**config.mk**
```make
export PLATFORM = ihp-sg13g2
export DESIGN_NAME = morph_window_stream
export DESIGN_NICKNAME = d
export VERILOG_FILES = /design/src/rtl/morph_window_stream_pkg.sv /design/src/rtl/morph_window_reduce.sv /design/src/rtl/morph_window_stream.sv
export SDC_FILE = /design/constraint.sdc
export NUM_CORES = 1
export LEC_CHECK = 0
export CAP_MARGIN = 20
export CORE_MARGIN = 18
export CORE_UTILIZATION = 25
export DETAILED_ROUTE_END_ITERATION = 8
export DONT_BUFFER_PORTS = 1
export SETUP_SLACK_MARGIN = 0.15
export SYNTH_ARGS = -nofsm -noshare
export SYNTH_HDL_FRONTEND = slang
export SYNTH_SLANG_ARGS = --single-unit
```
**constraint.sdc**
```tcl
create_clock -name clk -period 1.55 [get_ports clk]
set_input_delay 0.31 -clock clk [delete_from_list [all_inputs] [get_ports clk]]
set_output_delay 0.31 -clock clk [all_outputs]
set_load 0.03 [all_outputs]
```
**src/rtl/morph_window_stream_pkg.sv**
```systemverilog
// rtl/morph_window_stream_pkg.sv - shared morphology mode encodings and element indexing
package morph_window_stream_pkg;

    typedef enum logic {
        MODE_DILATE = 1'b0,
        MODE_ERODE  = 1'b1
    } morph_mode_e;

    // y = 0 is the oldest row, x = 0 the oldest column; the live pixel is the top bit
    function automatic int elem_bit(input int y, input int x, input int kw);
        return y * kw + x;
    endfunction

endpackage

```
**src/rtl/morph_window_reduce.sv**
```systemverilog
// rtl/morph_window_reduce.sv - combinational dilate/erode reduction over a masked window
module morph_window_reduce
    import morph_window_stream_pkg::*;
#(
    parameter int N = 9
) (
    input  logic [N-1:0] window,
    input  logic [N-1:0] element,
    input  logic [N-1:0] valid_mask,
    input  logic         mode,
    output logic         pixel
);

    logic dil;
    logic ero;

    // Masked-off positions act as padding: 0 for dilate, 1 for erode
    always_comb begin
        dil   = |(window & element & valid_mask);
        ero   = &(window | ~element | ~valid_mask);
        pixel = (mode == MODE_ERODE) ? ero : dil;
    end

endmodule

```
**src/rtl/morph_window_stream.sv**
```systemverilog
// rtl/morph_window_stream.sv - streaming binary dilate/erode with bottom-right anchored window
module morph_window_stream
    import morph_window_stream_pkg::*;
#(
    parameter int IMG_W = 8,
    parameter int K_W   = 3,
    parameter int K_H   = 3,
    parameter logic [K_W*K_H-1:0] ELEM_RST = '1
) (
    input  logic               clk,
    input  logic               rst,
    input  logic               cfg_load,
    input  logic [K_W*K_H-1:0] cfg_element,
    input  logic               cfg_mode,
    input  logic               in_valid,
    input  logic               in_sof,
    input  logic               in_pixel,
    output logic               out_valid,
    output logic               out_sof,
    output logic               out_eol,
    output logic               out_pixel
);

    localparam int N  = K_W * K_H;
    localparam int CW = $clog2(IMG_W);
    localparam int RW = (K_H > 1) ? $clog2(K_H) : 1;
    localparam int LB = (K_H > 1) ? K_H - 1 : 1;
    localparam int WR = (K_W > 1) ? K_W - 1 : 1;

    logic [CW-1:0]              col_q;
    logic [RW-1:0]              row_q;
    logic                       first_q;
    logic [LB-1:0][IMG_W-1:0]   lb_q;
    logic [K_H-1:0][WR-1:0]     cw_q;
    logic [N-1:0]               elem_sh_q;
    logic [N-1:0]               elem_act_q;
    logic                       mode_sh_q;
    logic                       mode_act_q;

    logic                       sof_eff;
    logic [CW-1:0]              col_eff;
    logic [RW-1:0]              row_eff;
    logic                       last_col;
    logic [N-1:0]               elem_use;
    logic                       mode_use;
    logic [K_H-1:0]             cur_col;
    logic [N-1:0]               window;
    logic [N-1:0]               valid_mask;
    logic                       red_pixel;

    // The first pixel after reset starts a frame even without in_sof
    always_comb begin
        sof_eff  = in_sof | first_q;
        col_eff  = sof_eff ? '0 : col_q;
        row_eff  = sof_eff ? '0 : row_q;
        last_col = (col_eff == CW'(IMG_W - 1));
        elem_use = elem_act_q;
        mode_use = mode_act_q;
        if (in_valid && sof_eff) begin
            elem_use = cfg_load ? cfg_element : elem_sh_q;
            mode_use = cfg_load ? cfg_mode    : mode_sh_q;
        end
    end

    // Column-addressed line buffers: lb_q[j][c] holds column c of row r-1-j
    always_comb begin
        cur_col = '0;
        for (int y = 0; y < K_H; y++) begin
            if (y == K_H - 1)
                cur_col[y] = in_pixel;
            else
                cur_col[y] = lb_q[(y < K_H - 1) ? (K_H - 2 - y) : 0][col_eff];
        end
    end

    always_comb begin
        window     = '0;
        valid_mask = '0;
        for (int y = 0; y < K_H; y++) begin
            for (int x = 0; x < K_W; x++) begin
                int d;
                int e;
                d = K_W - 1 - x;
                e = K_H - 1 - y;
                window[elem_bit(y, x, K_W)]     = (d == 0) ? cur_col[y] : cw_q[y][(d > 0) ? d - 1 : 0];
                valid_mask[elem_bit(y, x, K_W)] = (d <= int'(col_eff)) && (e <= int'(row_eff));
            end
        end
    end

    morph_window_reduce #(
        .N(N)
    ) u_reduce (
        .window    (window),
        .element   (elem_use),
        .valid_mask(valid_mask),
        .mode      (mode_use),
        .pixel     (red_pixel)
    );

    always_ff @(posedge clk) begin
        if (rst) begin
            col_q      <= '0;
            row_q      <= '0;
            first_q    <= 1'b1;
            lb_q       <= '0;
            cw_q       <= '0;
            elem_sh_q  <= ELEM_RST;
            elem_act_q <= ELEM_RST;
            mode_sh_q  <= MODE_DILATE;
            mode_act_q <= MODE_DILATE;
            out_valid  <= 1'b0;
            out_sof    <= 1'b0;
            out_eol    <= 1'b0;
            out_pixel  <= 1'b0;
        end else begin
            if (cfg_load) begin
                elem_sh_q <= cfg_element;
                mode_sh_q <= cfg_mode;
            end
            out_valid <= in_valid;
            out_sof   <= in_valid & sof_eff;
            out_eol   <= in_valid & last_col;
            out_pixel <= in_valid & red_pixel;
            if (in_valid) begin
                first_q <= 1'b0;
                col_q   <= last_col ? '0 : col_eff + CW'(1);
                if (last_col && (int'(row_eff) < K_H - 1))
                    row_q <= row_eff + RW'(1);
                else
                    row_q <= row_eff;
                if (sof_eff) begin
                    elem_act_q <= elem_use;
                    mode_act_q <= mode_use;
                end
                for (int y = 0; y < K_H; y++) begin
                    cw_q[y][0] <= cur_col[y];
                    for (int k = 1; k < WR; k++)
                        cw_q[y][k] <= cw_q[y][k-1];
                end
                lb_q[0][col_eff] <= in_pixel;
                for (int j = 1; j < LB; j++)
                    lb_q[j][col_eff] <= lb_q[j-1][col_eff];
            end
        end
    end

endmodule

```
**ihp-sg13g2_excerpts/config.mk**
```make
# Some lines of ihp-sg13g2/config.mk
# The design's config.mk overrides what is set with ?=.
export DONT_USE_CELLS += \
sg13g2_lgcp_1 \
sg13g2_sighold \
sg13g2_slgcp_1 \
sg13g2_dfrbp_2
export CORE_MARGIN ?= 17.5
export PLACE_DENSITY ?= 0.65
export MIN_ROUTING_LAYER    ?= Metal2
export MAX_ROUTING_LAYER    ?= Metal5
```
**ihp-sg13g2_excerpts/tech.lef**
```lef
# Some lines of ihp-sg13g2/lef/sg13g2_tech.lef
LAYER Metal1
  TYPE ROUTING ;
  DIRECTION HORIZONTAL ;
  PITCH 0.42 ;
  WIDTH 0.16 ;
END Metal1
LAYER Metal2
  TYPE ROUTING ;
  DIRECTION VERTICAL ;
  PITCH 0.48 ;
  WIDTH 0.20 ;
END Metal2
LAYER Metal3
  TYPE ROUTING ;
  DIRECTION HORIZONTAL ;
  PITCH 0.42 ;
  WIDTH 0.20 ;
END Metal3
LAYER Metal4
  TYPE ROUTING ;
  DIRECTION VERTICAL ;
  PITCH 0.48 ;
  WIDTH 0.20 ;
END Metal4
LAYER Metal5
  TYPE ROUTING ;
  DIRECTION HORIZONTAL ;
  PITCH 0.42 ;
  WIDTH 0.20 ;
END Metal5
# Some lines of ihp-sg13g2/lef/sg13g2_stdcell.lef
SITE CoreSite
  CLASS CORE ;
  SIZE 0.48 BY 3.78 ;
END CoreSite
```
**ihp-sg13g2_excerpts/setRC.tcl**
```tcl
# Some lines of ihp-sg13g2/setRC.tcl
# kohm/um and pF/um, for estimates until the routed wires are extracted.
set_layer_rc -layer Metal2 -resistance 2.53519E-03 -capacitance 1.69121E-04
set_layer_rc -layer Metal3 -resistance 1.54329E-03 -capacitance 1.82832E-04
set_layer_rc -layer Metal4 -resistance 6.31424E-04 -capacitance 1.66454E-04
set_layer_rc -layer Metal5 -resistance 6.84051E-04 -capacitance 8.57431E-05
set_wire_rc -signal -resistance 2.07259E-03 -capacitance 1.73072E-04
set_wire_rc -clock -resistance 2.48603E-03 -capacitance 1.44812E-04
```
**ihp-sg13g2_excerpts/cells.lib**
```liberty
/* Parts of the Liberty data used for synthesis and timing (excerpt, values as in the source). It
   holds, for a selection of cell families, the type with the most instances after synthesis of run
   1. Some cells of the worst setup path after layout of run 1 are included. Some of that path's
   arcs have their delay table, with only the index points near the path's slews and loads.
   Everything else is left out. */
/* ihp-sg13g2/lib/sg13g2_stdcell_typ_1p20V_25C.lib */
library (sg13g2_stdcell_typ_1p20V_25C) {
  delay_model : table_lookup;
  capacitive_load_unit (1,pf);
  leakage_power_unit : "1pW";
  time_unit : "1ns";
  voltage_unit : "1V";
  nom_temperature : 25;
  nom_voltage : 1.2;
  operating_conditions (sg13g2_stdcell_typ_1p20V_25C) {
    process : 1;
    temperature : 25;
    voltage : 1.2;
  }
  lu_table_template (TIMING_DELAY_7x7ds1) {
    variable_1 : input_net_transition;
    variable_2 : total_output_net_capacitance;
  }
  cell (sg13g2_a21oi_1) {
    area : 9.072;
    cell_leakage_power : 114.477;
    pin (Y) {
      direction : "output";
      function : "!((A1*A2)+B1)";
    }
    pin (A1) {
      direction : "input";
      capacitance : 0.00301392;
    }
    pin (A2) {
      direction : "input";
      capacitance : 0.00304949;
    }
    pin (B1) {
      direction : "input";
      capacitance : 0.00287829;
    }
  }
  cell (sg13g2_buf_1) {
    area : 7.2576;
    pin (X) {
      direction : "output";
      function : "A";
      timing () {
        related_pin : "A";
        timing_sense : positive_unate;
        timing_type : combinational;
        cell_rise (TIMING_DELAY_7x7ds1) {
          index_1 ("0.0966, 0.174");
          index_2 ("0.001, 0.0234, 0.039");
          values ( \
            "0.0829743, 0.149228, 0.192875", \
            "0.103788, 0.170779, 0.214343" \
          );
        }
      }
    }
    pin (A) {
      direction : "input";
      capacitance : 0.00226339;
    }
  }
  cell (sg13g2_dfrbpq_1) {
    area : 48.9888;
    cell_leakage_power : 510.516;
    pin (Q) {
      direction : "output";
      function : "IQ";
      timing () {
        related_pin : "CLK";
        timing_sense : non_unate;
        timing_type : rising_edge;
        cell_rise (TIMING_DELAY_7x7ds1) {
          index_1 ("0.0186, 0.0966");
          index_2 ("0.001, 0.0234, 0.039");
          values ( \
            "0.156312, 0.221556, 0.264872", \
            "0.193883, 0.259702, 0.303134" \
          );
        }
      }
    }
    pin (CLK) {
      direction : "input";
      capacitance : 0.00276968;
    }
    pin (D) {
      direction : "input";
      capacitance : 0.00141962;
    }
    pin (RESET_B) {
      direction : "input";
      capacitance : 0.00508666;
    }
    ff (IQ,IQN) {
      clear : "RESET_B'";
      clocked_on : "CLK";
      next_state : "D";
    }
  }
  cell (sg13g2_nand2_1) {
    area : 7.2576;
    cell_leakage_power : 81.2456;
    pin (Y) {
      direction : "output";
      function : "!(A*B)";
    }
    pin (A) {
      direction : "input";
      capacitance : 0.00288593;
    }
    pin (B) {
      direction : "input";
      capacitance : 0.00297812;
    }
  }
  cell (sg13g2_o21ai_1) {
    area : 9.072;
    pin (Y) {
      direction : "output";
      function : "!((A1+A2)*B1)";
      timing () {
        related_pin : "A2";
        timing_sense : negative_unate;
        timing_type : combinational;
        cell_rise (TIMING_DELAY_7x7ds1) {
          index_1 ("0.0186, 0.0966, 0.174");
          index_2 ("0.001, 0.0234");
          values ( \
            "0.0584838, 0.216364", \
            "0.0878974, 0.251992", \
            "0.108542, 0.286795" \
          );
        }
      }
    }
    pin (A1) {
      direction : "input";
      capacitance : 0.00337155;
    }
    pin (A2) {
      direction : "input";
      capacitance : 0.0033406;
    }
    pin (B1) {
      direction : "input";
      capacitance : 0.00320963;
    }
  }
  cell (sg13g2_or2_1) {
    area : 9.072;
    cell_leakage_power : 114.895;
    pin (X) {
      direction : "output";
      function : "(A+B)";
      timing () {
        related_pin : "B";
        timing_sense : positive_unate;
        timing_type : combinational;
        cell_fall (TIMING_DELAY_7x7ds1) {
          index_1 ("0.0966, 0.174");
          index_2 ("0.001, 0.0234");
          values ( \
            "0.117977, 0.183621", \
            "0.140645, 0.207804" \
          );
        }
      }
    }
    pin (A) {
      direction : "input";
      capacitance : 0.00246875;
    }
    pin (B) {
      direction : "input";
      capacitance : 0.00229712;
    }
  }
}
```
# Yosys cells after proc, flatten, opt, wreduce, memory -nomap -nowiden
# Index checks and enable logic that the tools add are counted.
[totals]
regBits = 52
out_inout_bits = 4
[op_classes]
bitwise = 10
mux = 17
addsub = 2
eq_ne = 1
n_lt_le_gt_ge = 7
reduce_logical = 10
[op_table]
columns = ["op", "count"]
rows = [
  ["9-bit bitwise AND", 2],
  ["9-bit two-way mux", 2],
  ["9-bit inverter", 2],
  ["9-bit OR", 2],
  ["8-bit bitwise mux", 2],
  ["9-bit AND reduction", 1],
  ["9-bit OR reduction", 1],
  ["1-bit logical AND", 7],
  ["1-bit binary-select mux with 3-bit select", 2],
  ["1-bit two-way mux", 6],
  ["3-bit two-way mux", 2],
  ["3-bit by 4-bit less-than comparator with 1-bit output (second input constant)", 1],
  ["2-bit two-way mux", 2],
  ["3-bit by 1-bit adder with 3-bit output (second input constant)", 1],
  ["1-bit bitwise AND", 3],
  ["1-bit demux with 3-bit select", 1],
  ["3-bit equality test (second input constant)", 1],
  ["3-bit by 1-bit >= comparator with 1-bit output (second input constant)", 1],
  ["1-bit by 3-bit less-or-equal comparator with 1-bit output (first input constant)", 1],
  ["2-bit by 3-bit less-or-equal comparator with 1-bit output (first input constant)", 1],
  ["2-bit by 1-bit adder with 2-bit output (second input constant)", 1],
  ["1-bit by 2-bit less-or-equal comparator with 1-bit output (first input constant)", 1],
  ["2-bit less-or-equal comparator (first input constant)", 1],
  ["2-bit less-than comparator (second input constant)", 1],
  ["other kinds (2)", 2],
]

# Longest topological paths before layout
# Gate-level depths: netlist of run 1.
[logic_depth]
depth_word = 9
ltp_mapped = 9
mapped_depth_nobuf = 6

# Modules after synthesis
# Synthesis of run 1 repeated with hierarchy kept, for this count alone.
[hier_totals]
cells_unflattened = 280
hier_area_um2 = 4860.7
[modules_own_cells]
columns = ["mod", "area_each_um2", "cells_per_inst", "seq_area_each_um2", "n_inst"]
rows = [
  ["morph_window_stream", 4583.1, 252, 2547.4, 1],
  ["morph_window_reduce", 277.6, 28, 0.0, 1],
]

# Worst setup path before layout of run 1
# OpenSTA, ideal clock, no wires.
[synth_path]
path_kind = "input to register"
startpoint = "input cfg_load"
endpoint = "register out_pixel"
arrival_time_ps = 1079
setup_time_ps = 116
path_buffers = 1
path_stages = 7
required_time_ps = 1434
slack_ps = 355
cell_sequence = "buf_16 mux2_1 and4_1 a221oi_1 nand4_1 a221oi_1 or3_1"
[synth_between]
elab_chain_cells = 8
[synth_lines]
columns = ["element", "line", "text"]
rows = [
  ["start: declaration", "morph_window_stream.sv:12", "input logic cfg_load,"],
  ["9-bit two-way mux", "-", ""],
  ["9-bit two-way mux", "morph_window_stream.sv:59", "if (in_valid && sof_eff) begin"],
  ["9-bit inverter", "morph_window_reduce.sv:20", "ero = &(window | ~element | ~valid_mask);"],
  ["9-bit OR (2 in a row)", "morph_window_reduce.sv:20", ""],
  ["9-bit AND reduction", "morph_window_reduce.sv:20", ""],
  ["1-bit two-way mux (*)", "morph_window_reduce.sv:21", "pixel = (mode == MODE_ERODE) ? ero : dil;"],
  ["1-bit bitwise AND (*)", "morph_window_stream.sv:124", "out_pixel <= in_valid & red_pixel;"],
  ["end signal: assignment", "morph_window_stream.sv:124", ""],
  ["end: declaration", "morph_window_stream.sv:21", "output logic out_pixel"],
]
# Every way passes the cells marked *; elsewhere a longest branch is shown, timed or not.
# A chain may end at the register's enable or synchronous reset.

# Worst setup path in the final report of run 1
[layout_path]
startpoint = "register col_q[0]"
endpoint = "register lb_q[9] in the netlist's numbering"
[layout_between]
elab_chain_cells = 6
[layout_lines]
columns = ["element", "line", "text"]
rows = [
  ["start: declaration", "morph_window_stream.sv:30", "logic [CW-1:0] col_q;"],
  ["start signal: assignment", "morph_window_stream.sv:127", "col_q <= last_col ? '0 : col_eff + CW'(1);"],
  ["3-bit two-way mux (*)", "morph_window_stream.sv:54", "col_eff = sof_eff ? '0 : col_q;"],
  ["3-bit by 4-bit less-than comparator with 1-bit output (implied by the code) or 3-bit by 1-bit >= comparator with 1-bit output (tied branches)", "morph_window_stream.sv:143", "lb_q[j][col_eff] <= lb_q[j-1][col_eff];"],
  ["1-bit logical AND (implied by the code)", "morph_window_stream.sv:143", ""],
  ["1-bit two-way mux (implied by the code)", "morph_window_stream.sv:143", ""],
  ["1-bit demux with 3-bit select", "morph_window_stream.sv:143", ""],
  ["8-bit bitwise mux (*)", "morph_window_stream.sv:143", ""],
  ["end signal: indexed assignment", "morph_window_stream.sv:141", "lb_q[0][col_eff] <= in_pixel;"],
  ["end signal: indexed assignment", "morph_window_stream.sv:143", ""],
  ["end: declaration", "morph_window_stream.sv:33", "logic [LB-1:0][IMG_W-1:0] lb_q;"],
]
# Every way passes the cells marked *; elsewhere a longest branch is shown, timed or not. The select of a mux whose other input is x is not followed.

# Cells and area after synthesis of run 1, for the excerpt's cell types
[synth_cell_usage]
columns = ["cell", "count", "area_um2"]
rows = [
  ["dfrbpq_1", 52, 2547.4],
  ["nand2_1", 34, 246.8],
  ["a21oi_1", 23, 208.7],
  ["or2_1", 23, 208.7],
  ["o21ai_1", 19, 172.4],
  ["buf_1", 8, 58.1],
  ["other types (28)", 133, 1645.5],
  ["all cells", 292, 5087.4],
]

# Cell delays on the worst setup path of the routed design of run 1
# With extracted wires. A load is pins plus wire; the timer also models wire resistance, so a delay can differ from the table's value at that load.
[layout_launch]
path_kind = "register to register"
launch_clk_at_ns = 0.1730
[layout_path_arcs]
columns = ["cell", "arc", "edges", "wire_delay_in_ns", "input_slew_ns", "fanout", "load_pF", "arc_delay_ns", "t_out_ns"]
rows = [
  ["dfrbpq_1", "CLK->Q", "rise->rise", 0.0000, 0.0296, 2, 0.0095, 0.1863, 0.3594],
  ["buf_2", "A->X", "rise->rise", 0.0000, 0.0481, 8, 0.0506, 0.1456, 0.5050],
  ["buf_1", "A->X", "rise->rise", 0.0008, 0.1098, 4, 0.0169, 0.1336, 0.6393],
  ["nand2_1", "B->Y", "rise->fall", 0.0000, 0.0777, 4, 0.0219, 0.1489, 0.7883],
  ["or2_1", "B->X", "fall->fall", 0.0001, 0.1364, 3, 0.0108, 0.1587, 0.9471],
  ["nand2b_1", "A_N->Y", "fall->fall", 0.0001, 0.0516, 4, 0.0159, 0.1403, 1.0875],
  ["o21ai_1", "A2->Y", "fall->rise", 0.0002, 0.1091, 1, 0.0040, 0.1138, 1.2014],
  ["nor2b_1", "B_N->Y", "rise->rise", 0.0000, 0.0872, 1, 0.0027, 0.1114, 1.3128],
]
[layout_capture]
arrival_time_ns = 1.3129
required_time_ns = 1.6050
slack_ns = 0.2922

==> results_dict.tcl, run 1 <==
set metrics [dict create \
    start_util 0.2560 \
    htreeDepth 3 \
    via_per_inst 5.706 \
    io_buffers 0 \
    synth.top_cell.area_share 0.5007 \
    grt_pass1_vias 2129 \
    cts-root-buf "buf_8" \
    final-max-slew-violation-count 0 \
    place_congestion 0.4417 \
    rsz0062_at_grt "no" \
    die_h_um 178.7 \
    insertion_delay_ns 0.18 \
    ys_warn_count 1 \
    syn_inst 292 \
    clock_skew_ns 0.004049 \
    dp_slack_ns 0.1542 \
    min_period_ns 1.258 \
    setup_slack_ns 0.2922 \
    total_leakage_power_nw 918.1 \
    hold_buffers 0 \
    path_class "register to register" \
    rows 37 \
    dieArea_um2 31920 \
    ys.flop_type "dfrbpq_1" \
    drc 0 \
    finalCritPeriodShare 0.8115 \
    vias 2020 \
    antenna_found_initial 0 \
    vdd.ir_drop.worst_mv 4.890 \
    setup_violations 0 \
    grtUsageTotal 0.03719 \
    slew_headroom 0.9114 \
    drv_fanout 0 \
    dieWidth_um 178.7 \
    status "finished clean" \
    ios 20 \
    use_metal3 0.05825 \
    grt.busiest_layer "Metal2" \
    r2r_cells 7 \
    syn_avg_cell_area_um2 17.42 \
    drtAntennaViolNets 0 \
    synth_area_um2 5088 \
    metal4_usage 0 \
    yosys.area.top_type "dfrbpq_1" \
    fin_tns_setup_ns 0 \
    firstDrtPassIters 4 \
    nNetsFinal 368 \
    wire_per_inst_um 23.04 \
    hold_viol 0 \
    synth-seq-area-share 0.5007 \
    p_per_area_nw_per_um2 498.4 \
    cts_tree "built" \
    post-dp-hpwl_um 6040 \
    grt_overflow_total 0 \
    synth_area_leaders "dfrbpq_1 50%, mux2_1 5.7%, nand2_1 4.9%" \
    drv_cap 0 \
    drive_above_1_share 0.07627 \
    startpoint_type "register" \
    ys_ff_latch 52 \
    worstMarginPinSlew_ns 0.2221 \
    syn2layout_area_growth_pct 8.167 \
    drt_iter0_drc 138 \
    cp_data_required_time_ns 1.61 \
    crit_fanout 8 \
    cts_sinks 52 \
    tapCellCount 0 \
    ys_types 34 \
    cts_buffers 9 \
    cts_buffer_depth 2 \
    postRouteWirelength_um 8155 \
    antenna_cells 0 \
    max_freq_mhz 795.0 \
    grt_first_pass_wirelength_um 13290 \
    cp-end-kind "register" \
    use_metal2 0.09449 \
    path_clk_slew_ns 0.03 \
    min_path_cells 1 \
    hold_path_class "input port to register" \
    coreArea_um2 19870 \
    grt_max_degree 50 \
    timing.critical_path.arrival_ns 1.31 \
]
worst paths after layout:
kind / startpoint / to / slack [ns]
hold / removal: rst / mode_sh_q / 0.19
hold reg to reg: lb_q[15] / lb_q[15] / 0.30
setup reg to reg: col_q[0] / lb_q[9] / 0.29
setup / recovery: col_q[0] / lb_q[9] / 0.29
synthesized netlist by cell type (2+ instances only):
cell / n
o21ai_1: 19
mux2_2: 8
buf_1: 8
nand4_1: 5
nand2b_2: 2
nor2_1: 17
nor2b_1: 11
buf_8: 3
nor4_1: 2
inv_1: 10
dfrbpq_1: 52
nand2_2: 2
a21oi_1: 23
or2_1: 23
nand3b_1: 3
nand2_1: 34
and2_1: 4
nand3_1: 8
nor3_1: 5
mux2_1: 16
buf_16: 3
a22oi_1: 4
a21o_1: 2
a221oi_1: 4
nand2b_1: 12
buf_4: 4
placed cells by master, fill, tap and decap left out:
cell      netlist  routed
a21o_1          2       2
a21oi_1        23      23
a221oi_1        4       4
a22oi_1         4       4
and2_1          4       4
and3_2          1       1
and4_1          1       1
buf_1           8      14
buf_2           1       2
buf_8           3      10
dfrbpq_1       52      52
inv_1          10      14
mux2_1         16      16
mux2_2          8       8
nand2_1        34      34
nand2_2         2       2
nand2b_1       12      12
nand2b_2        2       2
nand3_1         8       8
nand3b_1        3       3
nand4_1         5       5
nor2_1         17      17
nor2_2          1       1
nor2b_1        11      11
nor3_1          5       5
nor3_2          1       1
nor4_1          2       2
o21ai_1        19      19
or2_1          23      23
or3_1           1       1
tiehi           1      52
xor2_1          1       1
cell type report:
cell class / count / area [um^2]
Clock buffer: 9 / 212.3
Clock inverter: 4 / 21.77
Fill cell: 1338 / 14370
Inverter: 10 / 54.43
Multi-Input combinational cell: 210 / 2146
Sequential cell: 52 / 2547
Tie cell: 52 / 377.4
Timing Repair Buffer: 17 / 143.3
report_power, final:
group / switching, W / internal (W)
logic: 0.0000747 / 0.0000730
clock network: 0.000320 / 0.000435
registers: 0.0000206 / 0.00182
total: 0.000415 / 0.00233
metrics by stage:
stage               instances  total power [W]  hold WS [ns]  instance area [um^2]  utilization
detailed placement        338         0.001996        0.2960                  5229       0.2631
global placement          338         0.001994        0.2896                  5229       0.2631
floorplan                 343         0.001999        0.2775                  5458            -
finish                    354         0.002743        0.1892                  5503       0.2769
CTS                       351         0.002761        0.1852                  5463       0.2749
global route              354         0.002832        0.1877                  5503       0.2769
metal layers:
metal	vias to the layer above	wire length, um
Metal1	1096	-
Metal2	897	4553
Metal3	27	3468
Metal4	0	133
Metal5	-	0
critical path, cell delays in order, from the launching register on:
cell      delay [ns]
dfrbpq_1        0.19
buf_2           0.15
buf_1           0.13
nand2_1         0.15
or2_1           0.16
nand2b_1        0.14
o21ai_1         0.11
nor2b_1         0.11
cells by family after synthesis:
kind of cell | count (synthesis) | share of synthesized area
DFF | 52 | 0.5007
buffers and inverters | 29 | 0.07597
AOI/OAI and AO/OA | 52 | 0.09983
muxes | 24 | 0.08845
and+or+nand+nor | 133 | 0.2307
xor gates and xnor gates | 1 | 0.002853
other | 1 | 0.001427
registers in the layout (all words and copies together), names as in the netlist, 2 cells and up:
name / cells
lb_q: 16
elem_act_q: 9
elem_sh_q: 9
cw_q: 6
col_q: 3
row_q: 2
timing repair:
action	in CTS	in global routing
endpoints found under the setup margin	0	2
setup buffers	0	3
resized for setup	0	1
Power figures use the tool's default switching activity.
==> run 2: changes to the inputs <==
==> constraint.sdc (replaced) <==
create_clock -name clk -period 1.13 [get_ports clk]
set_input_delay 0.226 -clock clk [delete_from_list [all_inputs] [get_ports clk]]
set_output_delay 0.226 -clock clk [all_outputs]
set_load 0.03 [all_outputs]
==> run 2 against run 1 <==
Net effect:
- the flow now finishes with violations (setup timing)
- setup slack lost 0.35 ns
- maximum frequency grew 6.2%
- wire length is 9.4% higher
- clock power up 39%
- largest cell class unchanged
- design area rose by 12%
- final cell count rose by 11%
- first-iteration DRC count shrank 12%
- non-clock buffer count up 38
- sequential cell count unchanged
- largest power group unchanged
- total power increased by 40%
==> results_dict.tcl, run 2 (same netlist as run 1, synthesis figures left out) <==
set metrics [dict create \
    total_leakage_power_nw 883.8 \
    htreeDepth 3 \
    final_common_cell "tiehi" \
    switchingPower_w 0.0005955 \
    grt_overflow_total 0 \
    fin_tns_setup_ns -0.05440 \
    cp_slowest_cell "dfrbpq_2" \
    finalPower_w 0.003832 \
    dieWidth_um 178.7 \
    vias 2186 \
    grtUsageTotal 0.03953 \
    placed_cell_area_um2 5449 \
    cp-end-kind "register" \
    ios 20 \
    largestRegisters "lb_q (16), elem_act_q (9), elem_sh_q (9)" \
    wl_metal4_um 165 \
    hold_buffers 0 \
    start_util 0.2560 \
    die_h_um 178.7 \
    min_period_ns 1.184 \
    coreArea_um2 19870 \
    cts_tree "built" \
    insertion_delay_ns 0.18 \
    drc 0 \
    grt_pass1_vias 2328 \
    utilization 0.3088 \
    largest_reg_flops 16 \
    clock_skew_ns 0.005122 \
    max_freq_mhz 844.3 \
    drv_cap 0 \
    power_frac_seq 0.660 \
    drive_above_1_share 0.2194 \
    placed_cells 359 \
    path_cells "nor2_2 > buf_8 > buf_1 > nand4_1 > nor2b_1 > a221oi_1 > or3_1" \
    wire_per_inst_um 22.76 \
    status "finished, violations left" \
    finalCritPeriodShare 1.048 \
    nNetsFinal 406 \
    path_class "register to register" \
    syn2layout_area_growth_pct 20.61 \
    io_buffers 0 \
    via_per_inst 5.577 \
    cts_buffers 9 \
    drt_iter0_drc 121 \
    post-dp-hpwl_um 6574 \
    rows 37 \
    rsz0062_at_grt "yes" \
    timing.critical_path.arrival_ns 1.25 \
    startpoint_type "register" \
    antenna_cells 0 \
    antenna_found_initial 0 \
    layout_common_cells "52 x tiehi, 48 x dfrbpq_1, 35 x buf_1" \
    intPower_w 0.003235 \
    place_congestion 0.4689 \
    vdd.ir_drop.worst_mv 6.222 \
    cts_sinks 52 \
    fill_cells 1335 \
    crit_fanout 6 \
    r2r_slack_ns -0.05 \
    dr_wl_metal3_um 3770 \
    dieArea_um2 31920 \
    drv_fanout 0 \
    tapCellCount 0 \
    firstDrtPassIters 4 \
    layoutNonFillerInstCount 392 \
    postRouteWirelength_um 8922 \
    cts_buffer_depth 2 \
    slew_headroom 0.9324 \
    hold_viol 0 \
    fin_area_um2 6136 \
    grt_max_degree 50 \
    setup_violations 1 \
    swShare 0.1554 \
    worstMarginPinSlew_ns 0.1695 \
    final-max-slew-violation-count 0 \
    largest_register "lb_q" \
    setup_slack_ns -0.05440 \
    path_clk_slew_ns 0.03 \
    cp_data_required_time_ns 1.19 \
    power_frac_clock 0.273 \
    p_per_area_nw_per_um2 624.4 \
    hold_path_class "input port to register" \
    slowest_delay_ns 0.19 \
    drtAntennaViolNets 0 \
    combPwrFrac 0.067 \
    wl_metal2_um 4959 \
    violations "setup timing" \
    grt_first_pass_wirelength_um 14340 \
    cts-root-buf "buf_8" \
]
-- run 2: area by class of cell --
type                       count  area, um^2  share of cell area
multi-input combinational    210        2313              0.3770
clock inverter                 4       21.77            0.003548
clock buffer                   9       212.3             0.03459
sequential                    52        2555              0.4163
tie                           52       377.4             0.06150
inverter                      10       61.69             0.01005
timing repair buffer          55       595.1             0.09698
-- run 2: worst paths after layout --
kind	from	end	cells past startpoint
min reg2reg	lb_q[2]	lb_q[2]	2
max	first_q	out_pixel	7
max reg2reg	first_q	out_pixel	7
min	rst	mode_act_q	1
-- run 2: layer usage --
layer   global-route usage  vias up  share of wire
Metal5                   0        -         0.0029
Metal3             0.06267       38           0.42
Metal1                   -     1178              -
Metal4                   0        2          0.018
Metal2             0.09947      968           0.56
-- run 2: stage by stage --
stage / hold slack, ns / setup WS, ns
3_3_place_gp: 0.2946 / -0.03572
5_1_grt: 0.1125 / -0.08814
3_5_place_dp: 0.2945 / -0.04693
6_report: 0.1044 / -0.05440
2_1_floorplan: 0.2775 / 0.05597
4_1_cts: 0.1093 / 0.01504
-- run 2: power by group through the flow --
stage / Clock, W / Combinational, W / Sequential (W)
2_1_floorplan: 0 / 0.000208 / 0.00253
3_3_place_gp: 0 / 0.000205 / 0.00255
3_5_place_dp: 0 / 0.000208 / 0.00255
4_1_cts: 0.00107 / 0.000229 / 0.00253
5_1_grt: 0.00114 / 0.000282 / 0.00253
6_report: 0.00105 / 0.000258 / 0.00253
-- run 2: timing repair --
action,in CTS,in global routing
resized for setup,29,29
setup buffers,12,8
pin swaps,20,13
setup endpoints to repair,29,29
-- run 2: critical path: cells and delay by family (launching register included) --
family	cells	cell delay [ns]
compound gates	1	0.16
flops	1	0.19
buf+inv	2	0.20
simple gates	4	0.52
==> run 3: changes to the inputs <==
--- a/config.mk
+++ b/config.mk
@@ -6,7 +6,7 @@
 export NUM_CORES = 1
 export LEC_CHECK = 0
 export CAP_MARGIN = 20
-export CORE_MARGIN = 18
+export CORE_MARGIN = 20
 export CORE_UTILIZATION = 25
 export DETAILED_ROUTE_END_ITERATION = 8
 export DONT_BUFFER_PORTS = 1
==> run 3 against run 2 <==
Net effect:
- the run still ends with setup timing unresolved
- wire length up 4.9%
- utilization increased by 0.29 points
- count of clock-buffer cells in the layout unchanged
- clock power is essentially flat
- via count grew 1.3%
- sequential power is essentially flat
==> results_dict.tcl, run 3 (same netlist as run 1, synthesis figures left out) <==
set metrics [dict create \
    status "finished, violations left" \
    violations "setup timing" \
    firstDrtPassIters 4 \
    grt_max_degree 50 \
    wire_per_inst_um 23.75 \
    cts_tree "built" \
    tapCellCount 0 \
    slew_headroom 0.9336 \
    crit_buf_inv 5 \
    p_per_area_nw_per_um2 620.7 \
    drv_fanout 0 \
    total_leakage_power_nw 882.9 \
    drc 0 \
    die_h_um 182.7 \
    grt_pass1_vias 2299 \
    layoutNonFillerInstCount 394 \
    insertion_delay_ns 0.17 \
    cp_top_family "buffers and inverters" \
    path_depth 10 \
    combPwrFrac 0.073 \
    cts-root-buf "buf_8" \
    swShare 0.1544 \
    placed_cells 357 \
    max_freq_mhz 859.5 \
    start_util 0.2560 \
    htreeDepth 3 \
    layout_common_cells "52 x tiehi, 48 x dfrbpq_1, 33 x buf_1" \
    cp-end-kind "register" \
    nNetsFinal 408 \
    antenna_cells 0 \
    drt_iter0_drc 135 \
    cts_buffers 9 \
    final-max-slew-violation-count 0 \
    dieArea_um2 33360 \
    largest_reg_flops 16 \
    ios 20 \
    final_common_cell "tiehi" \
    hold_viol 0 \
    fin_area_um2 6194 \
    postRouteWirelength_um 9359 \
    cp_data_required_time_ns 1.19 \
    grt_first_pass_wirelength_um 14680 \
    r2r_cells 10 \
    crit_fanout 4 \
    worst_path_most_repeated_cell "buf_8" \
    path_cells "buf_8 > buf_1 > buf_8 > buf_8 > nand2_2 > buf_8 > or2_1 > nor2_2 > xor2_1 > nor2_1" \
    via_per_inst 5.622 \
    drv_cap 0 \
    rows 37 \
    dieWidth_um 182.7 \
    r2r_slack_ns -0.03 \
    grt_overflow_total 0 \
    path_class "register to register" \
    coreArea_um2 19870 \
    timing.critical_path.arrival_ns 1.22 \
    intPower_w 0.003250 \
    worstMarginPinSlew_ns 0.1666 \
    path_clk_slew_ns 0.03 \
    drtAntennaViolNets 0 \
    largestRegisters "lb_q (16), elem_act_q (9), elem_sh_q (9)" \
    vdd.ir_drop.worst_mv 3.248 \
    power_frac_clock 0.270 \
    largest_register "lb_q" \
    io_buffers 0 \
    slowest_delay_ns 0.21 \
    hold_path_class "input port to register" \
    cts_sinks 52 \
    antenna_found_initial 0 \
    setup_slack_ns -0.03341 \
    finalCritPeriodShare 1.030 \
    place_congestion 0.4712 \
    power_frac_seq 0.658 \
    setup_violations 9 \
    cp_slowest_cell "dfrbpq_2" \
    startpoint_type "register" \
    syn2layout_area_growth_pct 21.75 \
    drive_above_1_share 0.2386 \
    vias 2215 \
    post-dp-hpwl_um 6575 \
    rsz0062_at_grt "yes" \
    min_period_ns 1.163 \
    switchingPower_w 0.0005937 \
    min_path_cells 1 \
    grtUsageTotal 0.03864 \
    cts_buffer_depth 2 \
    placed_cell_area_um2 5443 \
    clock_skew_ns 0.002307 \
]
-- run 3: changes by cell type in the layout (fill, tap and decap cells not counted), sizes merged --
cell	change
buf	+2
-- run 3: repair_timing --
item | in CTS | in global routing
setup buffers | 20 | 4
endpoints found under the setup margin | 26 | 32
pin swaps | 36 | 21
resized for setup | 48 | 16
hold buffers | 0 | 0
-- run 3: worst paths after layout --
path | startpoint | end
worst max-delay path | col_q[0] | row_q[0]
worst min-delay path | rst | mode_sh_q
worst max register to register | col_q[0] | row_q[0]
worst min register to register | lb_q[4] | lb_q[4]
-- run 3: through the flow --
step / setup WS [ns] / TNS [ns] / power, W / hold WS (ns) / util
final: -0.03341 / -0.1392 / 0.003845 / 0.1076 / 0.3117
after global routing: -0.1115 / -1.480 / 0.003965 / 0.1121 / 0.3117
after CTS: -0.02355 / -0.03819 / 0.003848 / 0.1150 / 0.3053
after detailed placement: -0.1181 / -0.5934 / 0.002756 / 0.3023 / 0.2739
after global placement: -0.05564 / -0.1227 / 0.002753 / 0.2866 / 0.2739
after floorplan: 0.05597 / 0 / 0.002743 / 0.2775 / -
-- run 3: final cells by class --
cell class | instances | area [um^2]
tie | 52 | 377.4
clock inverter | 4 | 21.77
clock buffer | 9 | 212.3
fill | 1325 | 13680
timing repair buffer | 57 | 636.9
inverter | 10 | 56.25
multi-input combinational | 210 | 2335
sequential | 52 | 2555
-- run 3: power by group through the flow --
stage                     combinational, W  clock, W  sequential [W]
final                             0.000280   0.00104         0.00253
after global routing              0.000306   0.00113         0.00253
after CTS                         0.000258   0.00106         0.00253
after detailed placement          0.000207         0         0.00255
after global placement            0.000206         0         0.00255
after floorplan                   0.000208         0         0.00253
-- run 3: per-layer routing --
| layer | wire (um) | up-vias | global-route usage |
|---|---|---|---|
| Metal1 | - | 1178 | - |
| Metal2 | 5167 | 977 | 0.1008 |
| Metal3 | 3862 | 60 | 0.05873 |
| Metal4 | 329 | 0 | 0 |
| Metal5 | 0 | - | 0 |
